===== config.mk =====
export PLATFORM = ihp-sg13g2
export DESIGN_NAME = sram_arbiter_flat
export DESIGN_NICKNAME = d
export VERILOG_FILES = /design/src/rtl/sram_arb_pkg.sv /design/src/rtl/sram_arbiter_if.sv /design/src/rtl/sram_arbiter_rr_pick2.sv /design/src/rtl/sram_arbiter.sv /design/src/flat_wrapper.sv
export SDC_FILE = /design/constraint.sdc
export NUM_CORES = 1
export LEC_CHECK = 0
export ABC_AREA = 1
export BUFFER_PORTS_ARGS = -buffer_cell sg13g2_buf_2
export CAP_MARGIN = 40
export CORE_MARGIN = 30
export CORE_UTILIZATION = 46
export DETAILED_ROUTE_END_ITERATION = 8
export GPL_ROUTABILITY_DRIVEN = 0
export PLACE_DENSITY = 0.89
export RECOVER_POWER = 100
export SYNTH_ARGS = -nofsm -noshare
export SYNTH_HDL_FRONTEND = slang
export SYNTH_HIERARCHICAL = 1
export SYNTH_SLANG_ARGS = --single-unit
export TNS_END_PERCENT = 30

===== constraint.sdc =====
create_clock -name clk -period 1.1 [get_ports clk]
set_input_delay 0.275 -clock clk [delete_from_list [all_inputs] [get_ports clk]]
set_output_delay 0.275 -clock clk [all_outputs]
set_load 0.1 [all_outputs]

===== src/rtl/sram_arb_pkg.sv =====
// Shared types and constants for the two-master SRAM arbiter.
// Widths, FSM encoding and master indices.
package sram_arb_pkg;

  localparam int DATA_WIDTH = 16;
  localparam int ADDR_WIDTH = 16;

  typedef enum logic [1:0] {
    ST_IDLE   = 2'd0,
    ST_ACCESS = 2'd1,
    ST_DONE   = 2'd2
  } state_t;

  localparam logic M_CPU = 1'b0;
  localparam logic M_LDR = 1'b1;

endpackage


===== src/rtl/sram_arbiter_if.sv =====
// Bus bundle between the two masters, the arbiter and the SRAM.
// slave = arbiter view, master = environment view.
interface sram_arbiter_if
  import sram_arb_pkg::*;
#(
  parameter int DW = sram_arb_pkg::DATA_WIDTH,
  parameter int AW = sram_arb_pkg::ADDR_WIDTH
);

  logic          m0_req;
  logic          m0_we_n;
  logic [AW-1:0] m0_addr;
  logic [DW-1:0] m0_wdata;
  logic          m0_ack;
  logic [DW-1:0] m0_rdata;

  logic          m1_req;
  logic          m1_we_n;
  logic [AW-1:0] m1_addr;
  logic [DW-1:0] m1_wdata;
  logic          m1_ack;
  logic [DW-1:0] m1_rdata;

  logic [AW-1:0] sram_addr;
  logic [DW-1:0] sram_wdata;
  logic          sram_we_n;
  logic [DW-1:0] sram_rdata;

  modport slave (
    input  m0_req,
    input  m0_we_n,
    input  m0_addr,
    input  m0_wdata,
    output m0_ack,
    output m0_rdata,
    input  m1_req,
    input  m1_we_n,
    input  m1_addr,
    input  m1_wdata,
    output m1_ack,
    output m1_rdata,
    output sram_addr,
    output sram_wdata,
    output sram_we_n,
    input  sram_rdata
  );

  modport master (
    output m0_req,
    output m0_we_n,
    output m0_addr,
    output m0_wdata,
    input  m0_ack,
    input  m0_rdata,
    output m1_req,
    output m1_we_n,
    output m1_addr,
    output m1_wdata,
    input  m1_ack,
    input  m1_rdata,
    input  sram_addr,
    input  sram_wdata,
    input  sram_we_n,
    output sram_rdata
  );

endinterface


===== src/rtl/sram_arbiter_rr_pick2.sv =====
// Two-way round-robin picker, purely combinational.
// On a tie the master that did not win last time is chosen.
module rr_pick2
  import sram_arb_pkg::*;
(
  input  logic [1:0] req,
  input  logic       last_grant,
  output logic       valid,
  output logic       grant
);

  // pick a winner from the current requests
  always_comb begin
    valid = |req;
    grant = M_CPU;
    unique case (1'b1)
      (req == 2'b11): grant = ~last_grant;
      (req == 2'b10): grant = M_LDR;
      default:        grant = M_CPU;
    endcase
  end

endmodule


===== src/rtl/sram_arbiter.sv =====
// Shares one single-port SRAM between the cpu (m0) and loader (m1).
// Each access runs IDLE -> ACCESS -> DONE, ack pulses in DONE.
module sram_arbiter
  import sram_arb_pkg::*;
#(
  parameter int DATA_WIDTH = sram_arb_pkg::DATA_WIDTH,
  parameter int ADDR_WIDTH = sram_arb_pkg::ADDR_WIDTH
)(
  input  logic              clk,
  input  logic              reset_n,
  sram_arbiter_if.slave     bus
);

  state_t                  state_q;
  state_t                  state_d;

  logic                    sel_q;
  logic                    last_grant_q;

  logic                    pick_valid;
  logic                    pick_grant;

  logic                    load;
  logic                    drop_we;
  logic                    clear;

  logic [ADDR_WIDTH-1:0]   win_addr;
  logic [DATA_WIDTH-1:0]   win_wdata;
  logic                    win_we_n;

  logic [ADDR_WIDTH-1:0]   addr_q;
  logic [DATA_WIDTH-1:0]   wdata_q;
  logic                    we_n_q;

  logic                    done;
  logic                    ack0;
  logic                    ack1;

  rr_pick2 u_pick (
    .req        ({bus.m1_req, bus.m0_req}),
    .last_grant (last_grant_q),
    .valid      (pick_valid),
    .grant      (pick_grant)
  );

  // steer the winning master's request onto the latch inputs
  always_comb begin
    win_addr  = bus.m0_addr;
    win_wdata = bus.m0_wdata;
    win_we_n  = bus.m0_we_n;
    if (pick_grant == M_LDR) begin
      win_addr  = bus.m1_addr;
      win_wdata = bus.m1_wdata;
      win_we_n  = bus.m1_we_n;
    end
  end

  // state register; reset drops straight back to IDLE
  always_ff @(posedge clk or negedge reset_n) begin
    if (!reset_n) begin
      state_q <= ST_IDLE;
    end else begin
      state_q <= state_d;
    end
  end

  // next state and datapath control strobes
  always_comb begin
    state_d = state_q;
    load    = 1'b0;
    drop_we = 1'b0;
    clear   = 1'b0;
    unique case (state_q)
      ST_IDLE: begin
        if (pick_valid) begin
          load    = 1'b1;
          state_d = ST_ACCESS;
        end
      end
      ST_ACCESS: begin
        drop_we = 1'b1;
        state_d = ST_DONE;
      end
      ST_DONE: begin
        clear   = 1'b1;
        state_d = ST_IDLE;
      end
      default: begin
        state_d = ST_IDLE;
      end
    endcase
  end

  // grant bookkeeping, updated only when a grant is made
  always_ff @(posedge clk or negedge reset_n) begin
    if (!reset_n) begin
      sel_q        <= M_CPU;
      last_grant_q <= M_LDR;
    end else if (load) begin
      sel_q        <= pick_grant;
      last_grant_q <= pick_grant;
    end
  end

  // SRAM-side registers; write strobe lives only for the ACCESS cycle
  always_ff @(posedge clk or negedge reset_n) begin
    if (!reset_n) begin
      addr_q  <= '0;
      wdata_q <= '0;
      we_n_q  <= 1'b1;
    end else begin
      if (load) begin
        addr_q  <= win_addr;
        wdata_q <= win_wdata;
        we_n_q  <= win_we_n;
      end
      if (drop_we) begin
        we_n_q  <= 1'b1;
      end
      if (clear) begin
        addr_q  <= '0;
        wdata_q <= '0;
      end
    end
  end

  assign bus.sram_addr  = addr_q;
  assign bus.sram_wdata = wdata_q;
  assign bus.sram_we_n  = we_n_q;

  // ack and read data go only to the master that owns the access
  always_comb begin
    done         = (state_q == ST_DONE);
    ack0         = done && (sel_q == M_CPU);
    ack1         = done && (sel_q == M_LDR);
    bus.m0_ack   = ack0;
    bus.m1_ack   = ack1;
    bus.m0_rdata = '0;
    bus.m1_rdata = '0;
    if (ack0) begin
      bus.m0_rdata = bus.sram_rdata;
    end
    if (ack1) begin
      bus.m1_rdata = bus.sram_rdata;
    end
  end

endmodule


===== src/flat_wrapper.sv =====
// flat-port wrapper written by rule: the top's interface ports become plain ports
module sram_arbiter_flat import sram_arb_pkg::*;
#(
  parameter int DATA_WIDTH = sram_arb_pkg::DATA_WIDTH,
  parameter int ADDR_WIDTH = sram_arb_pkg::ADDR_WIDTH
)
  (clk, reset_n, bus_m0_req, bus_m0_we_n, bus_m0_addr, bus_m0_wdata, bus_m0_ack, bus_m0_rdata, bus_m1_req, bus_m1_we_n, bus_m1_addr, bus_m1_wdata, bus_m1_ack, bus_m1_rdata, bus_sram_addr, bus_sram_wdata, bus_sram_we_n, bus_sram_rdata);
  sram_arbiter_if bus_i ();
  input  logic clk;
  input  logic reset_n;
  input wire logic [$bits(bus_i.m0_req)-1:0] bus_m0_req;
  input wire logic [$bits(bus_i.m0_we_n)-1:0] bus_m0_we_n;
  input wire logic [$bits(bus_i.m0_addr)-1:0] bus_m0_addr;
  input wire logic [$bits(bus_i.m0_wdata)-1:0] bus_m0_wdata;
  output wire logic [$bits(bus_i.m0_ack)-1:0] bus_m0_ack;
  output wire logic [$bits(bus_i.m0_rdata)-1:0] bus_m0_rdata;
  input wire logic [$bits(bus_i.m1_req)-1:0] bus_m1_req;
  input wire logic [$bits(bus_i.m1_we_n)-1:0] bus_m1_we_n;
  input wire logic [$bits(bus_i.m1_addr)-1:0] bus_m1_addr;
  input wire logic [$bits(bus_i.m1_wdata)-1:0] bus_m1_wdata;
  output wire logic [$bits(bus_i.m1_ack)-1:0] bus_m1_ack;
  output wire logic [$bits(bus_i.m1_rdata)-1:0] bus_m1_rdata;
  output wire logic [$bits(bus_i.sram_addr)-1:0] bus_sram_addr;
  output wire logic [$bits(bus_i.sram_wdata)-1:0] bus_sram_wdata;
  output wire logic [$bits(bus_i.sram_we_n)-1:0] bus_sram_we_n;
  input wire logic [$bits(bus_i.sram_rdata)-1:0] bus_sram_rdata;
  assign bus_i.m0_req = bus_m0_req;
  assign bus_i.m0_we_n = bus_m0_we_n;
  assign bus_i.m0_addr = bus_m0_addr;
  assign bus_i.m0_wdata = bus_m0_wdata;
  assign bus_m0_ack = bus_i.m0_ack;
  assign bus_m0_rdata = bus_i.m0_rdata;
  assign bus_i.m1_req = bus_m1_req;
  assign bus_i.m1_we_n = bus_m1_we_n;
  assign bus_i.m1_addr = bus_m1_addr;
  assign bus_i.m1_wdata = bus_m1_wdata;
  assign bus_m1_ack = bus_i.m1_ack;
  assign bus_m1_rdata = bus_i.m1_rdata;
  assign bus_sram_addr = bus_i.sram_addr;
  assign bus_sram_wdata = bus_i.sram_wdata;
  assign bus_sram_we_n = bus_i.sram_we_n;
  assign bus_i.sram_rdata = bus_sram_rdata;
  sram_arbiter #(.DATA_WIDTH(DATA_WIDTH), .ADDR_WIDTH(ADDR_WIDTH)) u_core (.clk(clk), .reset_n(reset_n), .bus(bus_i));
endmodule

## Word level (Yosys, flattened, before mapping)

Cells that the tools add are included.

| operators by class | value |
|---|---|
| add/sub/neg operators | 0 |
| $mul | 0 |
| div/mod/pow operators | 0 |
| order comparisons | 0 |
| equality and inequality tests | 5 |
| shifts and indexed selects | 0 |
| muxes and demuxes | 18 |
| bitwise operators | 2 |
| reduce and logical (&&, ||, !) cells | 6 |

Operators with widths:

| operator | number |
|---|---|
| $mux 16 | 8 |
| $mux 1 | 7 |
| $eq 2x2->1 const B | 3 |
| $pmux 2 s2 | 1 |
| $reduce_bool 2->1 | 2 |
| $eq 2x1->1 const B | 1 |
| $logic_and 1x1->1 | 2 |
| $logic_not 2->1 | 1 |
| $mux 2 | 1 |
| $ne 2x1->1 const B | 1 |
| $not 1->1 | 2 |
| $pmux 1 s2 | 1 |
| $reduce_or 2->1 | 1 |

| storage, ports and cells | value |
|---|---|
| register bits after elaboration | 37 |
| latch bits | 0 |
| memory bits (writable) | 0 |
| ROM bits | 0 |
| bits of input ports | 86 |
| logic and storage cells | 37 |
| memories kept | 0 |

## Logic depth before layout (Yosys ltp)

| logic depth | value |
|---|---|
| word-level depth | 5 |
| mapped depth | 8 |
| gate-level depth less buffers | 7 |

## Hierarchy

Netlist, hierarchy kept.

By module, submodules not included:

| module | times used | cells an instance | area each (µm²) |
|---|---|---|---|
| sram_arbiter | 1 | 323 | 4,140.5 |
| rr_pick2 | 1 | 3 | 34.5 |

## Worst setup path before layout

OpenSTA, ideal clock, no wires.

| timing | value |
|---|---|
| kind | register to output |
| from | register u_core.state_q[0] |
| to | output bus_m0_rdata[0] |
| arrival time | 1.493 ns |
| data required time | 0.825 ns |
| path slack | -0.668 ns |
| cell stages (with the launch flop) | 6 |
| buffers on the path | 0 |
| cell sequence | dfrbpq_1 > inv_4 > nand2_2 > nor2_2 > inv_4 > nor2_1 |

| on the way | value |
|---|---|
| word-level cells in the longest chain between the ends | 3 |

RTL lines:

| item | RTL line | RTL |
|---|---|---|
| from (decl) | sram_arbiter.sv:14 | `state_t state_q;` |
| from (signal assigned) | sram_arbiter.sv:63 | `state_q <= state_d;` |
| $eq 2x2->1 | sram_arbiter.sv:133 | `done = (state_q == ST_DONE);` |
| $logic_and 1x1->1 | sram_arbiter.sv:134 | `ack0 = done && (sel_q == M_CPU);` |
| named net bus_m0_ack | flat_wrapper.sv:15 | `output wire logic [$bits(bus_i.m0_ack)-1:0] bus_m0_ack;` |
| $mux 16 | sram_arbiter.sv:140 | `if (ack0) begin` |
| to (decl) | flat_wrapper.sv:16 | `output wire logic [$bits(bus_i.m0_rdata)-1:0] bus_m0_rdata;` |

The timed path passes the listed nets, and every way through them passes these cells.

## Worst setup path in the final report

| timing | value |
|---|---|
| from | register u_core.state_q[0] |
| to | output bus_m0_rdata[6] |

| on the way | value |
|---|---|
| word-level cells in the longest chain between the ends | 3 |

RTL lines:

| item | RTL line |
|---|---|
| $eq 2x2->1 | sram_arbiter.sv:133 |
| $logic_and 1x1->1 | sram_arbiter.sv:134 |
| $mux 16 | sram_arbiter.sv:140 |

No other way between the ends.

==> results.yml <==
status:
  status: "finished with violations"
  violations: "setup timing"
timing:
  max_freq_ghz: 0.796
  drv_fanout: 0
  slew-limit-headroom_pct: 90.7
  fin_hold_ws_ns: 0.292
  finalSetupViolCount: 33
  min_period_over_period_pct: 114
  setup_ws_ns: -0.157
  skew_ns: 0.00538
  rsz0062_at_grt: "yes"
  hold_viol: 0
  finalWorstPathRequiredPeriod_ns: 1.26
  tightest_slew_ns: 0.233
  tns_ns: -4.53
  final_max_slew_viol_count: 0
clocking:
  root_buffer: "buf_4"
  numClockSinks: 37
  path_clk_slew_ns: 0.04
  cts_tree: "built"
  clk-insertion-delay-late_ns: 0.22
  clockBufferDepth: 2
  htreeDepth: 3
  cts_made_buffers: 9
global_routing:
  grt.overflow.total: 0
  grt_max_degree: 9
  use_metal3_pct: 13.9
  grt_use_metal4_pct: 0.227
  gr-usage-metal2_pct: 20.1
  grt_busiest_layer: "Metal2"
  grt_pass1_wl_um: 21400
  grt_pass1_vias: 2706
  antenna_found_initial: 0
  grt_use_total_pct: 8.39
floorplan:
  coreArea_mm2: 0.00894
  dieArea_mm2: 0.0241
  start_util_pct: 46.7
  tapCellCount: 0
  rows: 25
  dieHeight_um: 155
  io_pins: 153
  die_width_um: 155
routing:
  via_per_inst: 5.10
  vias: 2675
  drtAntennaViolNets: 0
  drc: 0
  drt_pass1_iterations: 4
  avgRoutedWirePerCell_um: 28.6
  drt-initial-drc-count: 187
  wl_um: 15000
worst_setup_path:
  cp_max_fo: 7
  path_cells: "inv_4, nand2_2, nor2_2, inv_4, buf_16, nor2_2, buf_16"
  crit_slowest_cell: "dfrbpq_2"
  path_buf_inv: 4
  slowest_delay_ns: 0.20
  crit_required_ns: 0.82
  critPathCaptureType: "primary output"
  reg2reg_from: "u_core/last_grant_q"
  reg2reg_depth: 8
  cp_data_arrival_time_ns: 0.98
  rrSetupSlack_ns: 0.07
  r2r_end: "u_core/bus.sram_wdata[5]"
  cp-start-kind: "flop"
  path_delay_family: "buffers and inverters"
  crit_type: "reg -> out"
synthesis:
  yosys.area_share.simple_pct: 35.9
  syn_area_per_cell_um2: 12.8
  ys.flop_type: "dfrbpq_1"
  syn_nets: 412
  synth_warnings: 5
  synth_xor_area_share_pct: 0
  synth_comb_area_leader: "simple AND/OR/NAND/NOR gates"
  synth_top_area_share_pct: 43.4
  syn_inst: 326
  synth_commonest_cells: "nand2_1, inv_1, dfrbpq_1"
  synth_compound_area_share_pct: 6.21
  yosys.cell_count.top_type: "nand2_1"
  muxShareOfSynthArea_pct: 0
  ys_top_cells_by_area: "dfrbpq_1, nand2_1, inv_1"
  syn_area_mm2: 0.00417
  synth_cell_types: 17
  yosysTopAreaCell: "dfrbpq_1"
  yosysSeqAreaShare_pct: 43.4
  ys_seq_elements: 37
cells_and_area:
  num-nets-final: 606
  fill_cells: 345
  areaGrowthSynthToFinish_pct: 75.7
  fin_util_pct: 82.1
  layout-drive-gt1-share_pct: 43.2
  design_area_mm2: 0.00734
  n_antenna_cell: 0
power:
  power.switching_uw: 3880
  seqPwrFrac_pct: 32.6
  total_power_uw: 8470
  switching_share_pct: 45.9
  internal_power_uw: 4580
  ir_drop_mv: 13.4
  power_density_mw_per_mm2: 1150
  comb_power_share_pct: 59.5
  p_leak_uw: 0.195
  clock_power_share_pct: 7.9
worst_hold_path:
  min_from: "bus_m1_wdata[7]"
  min_path_type: "in -> reg"
  min_to: "u_core/bus.sram_wdata[7]"
  hold_path_depth: 5
placement:
  place_area_mm2: 0.00704
  port_buffers: 152
  dp_hpwl_um: 13200
job:
  max-cap-violations: 0
## cells in the final DEF, fill, tap and decap left out, drive strengths merged
cell type | netlist | layout
buf | 17 | 213
nand2 | 144 | 144
inv | 53 | 56
dfrbpq | 37 | 37
nor2 | 34 | 34
o21ai | 27 | 27
nand3 | 11 | 11
nor3 | 1 | 1
nand2b | 1 | 1
a21oi | 1 | 1
## per-stage QoR
step	cells	setup WS, ns
2_1_floorplan	326	-0.496
3_3_place_gp	503	0.0545
3_5_place_dp	503	-0.0131
4_1_cts	525	-0.184
5_1_grt	525	-0.244
6_report	525	-0.157
## cell type report
class	instances	area, µm²	area share (%)
Timing Repair Buffer	200	3230	44.0
Multi-Input combinational cell	219	1800	24.6
Sequential cell	37	1820	24.8
Clock inverter	3	16.3	0.223
Inverter	53	310	4.23
Clock buffer	13	160	2.18
## sequential cells by signal, indices dropped and copies added, names as in the netlist
| name | count |
|---|---|
| u_core/bus.sram_addr | 16 |
| u_core/bus.sram_wdata | 16 |
| u_core/bus.sram_we_n | 1 |
| u_core/last_grant_q | 1 |
| u_core/sel_q | 1 |
| u_core/state_q | 2 |
## per-layer routing
metal   wire [µm]  vias up
Metal5         45        -
Metal4        620        3
Metal3       7100       87
Metal2       7240     1199
Metal1          -     1386
## worst min-delay path, delay by kind of cell
family	cells	cell delay, ns
buffers and inverters	1	0.06
AND/OR/NAND/NOR	3	0.11
AO/OA/AOI/OAI	1	0.04
## what timing repair did
action / 4_1_cts / 5_1_grt
gates resized for setup: 7 / 3
hold buffers: 0 / 0
setup buffers: 6 / 0
setup endpoints to repair: 34 / 35
hold endpoints to repair: 0 / 0
pin swaps: 7 / 5
## worst max-delay path by stage
| stage | from | endpoint | cells past startpoint |
|---|---|---|---|
| after floorplan | u_core/state_q[0] | bus_m0_rdata[10] | 6 |
| after global placement | bus_m1_req | u_core/bus.sram_wdata[5] | 9 |
| after detailed placement | bus_m1_req | u_core/bus.sram_wdata[14] | 8 |
| after CTS | u_core/state_q[0] | bus_m0_rdata[6] | 7 |
| after global routing | u_core/state_q[0] | bus_m0_rdata[5] | 7 |
| final | u_core/state_q[0] | bus_m0_rdata[6] | 7 |
## power groups by stage
| stage | registers [µW] | clock network, µW | logic [µW] |
|---|---|---|---|
| floorplan | 4260 | 0 | 1690 |
| global placement | 2770 | 0 | 4800 |
| detailed placement | 2780 | 0 | 4920 |
| CTS | 2760 | 684 | 5060 |
| global route | 2800 | 750 | 5260 |
| finish | 2760 | 666 | 5040 |
## cell families after synthesis
kind of cell / count (synthesis)
flops: 37
compound gates: 28
buf+inv: 70
simple gates: 191
Power figures use the tool's default switching activity.
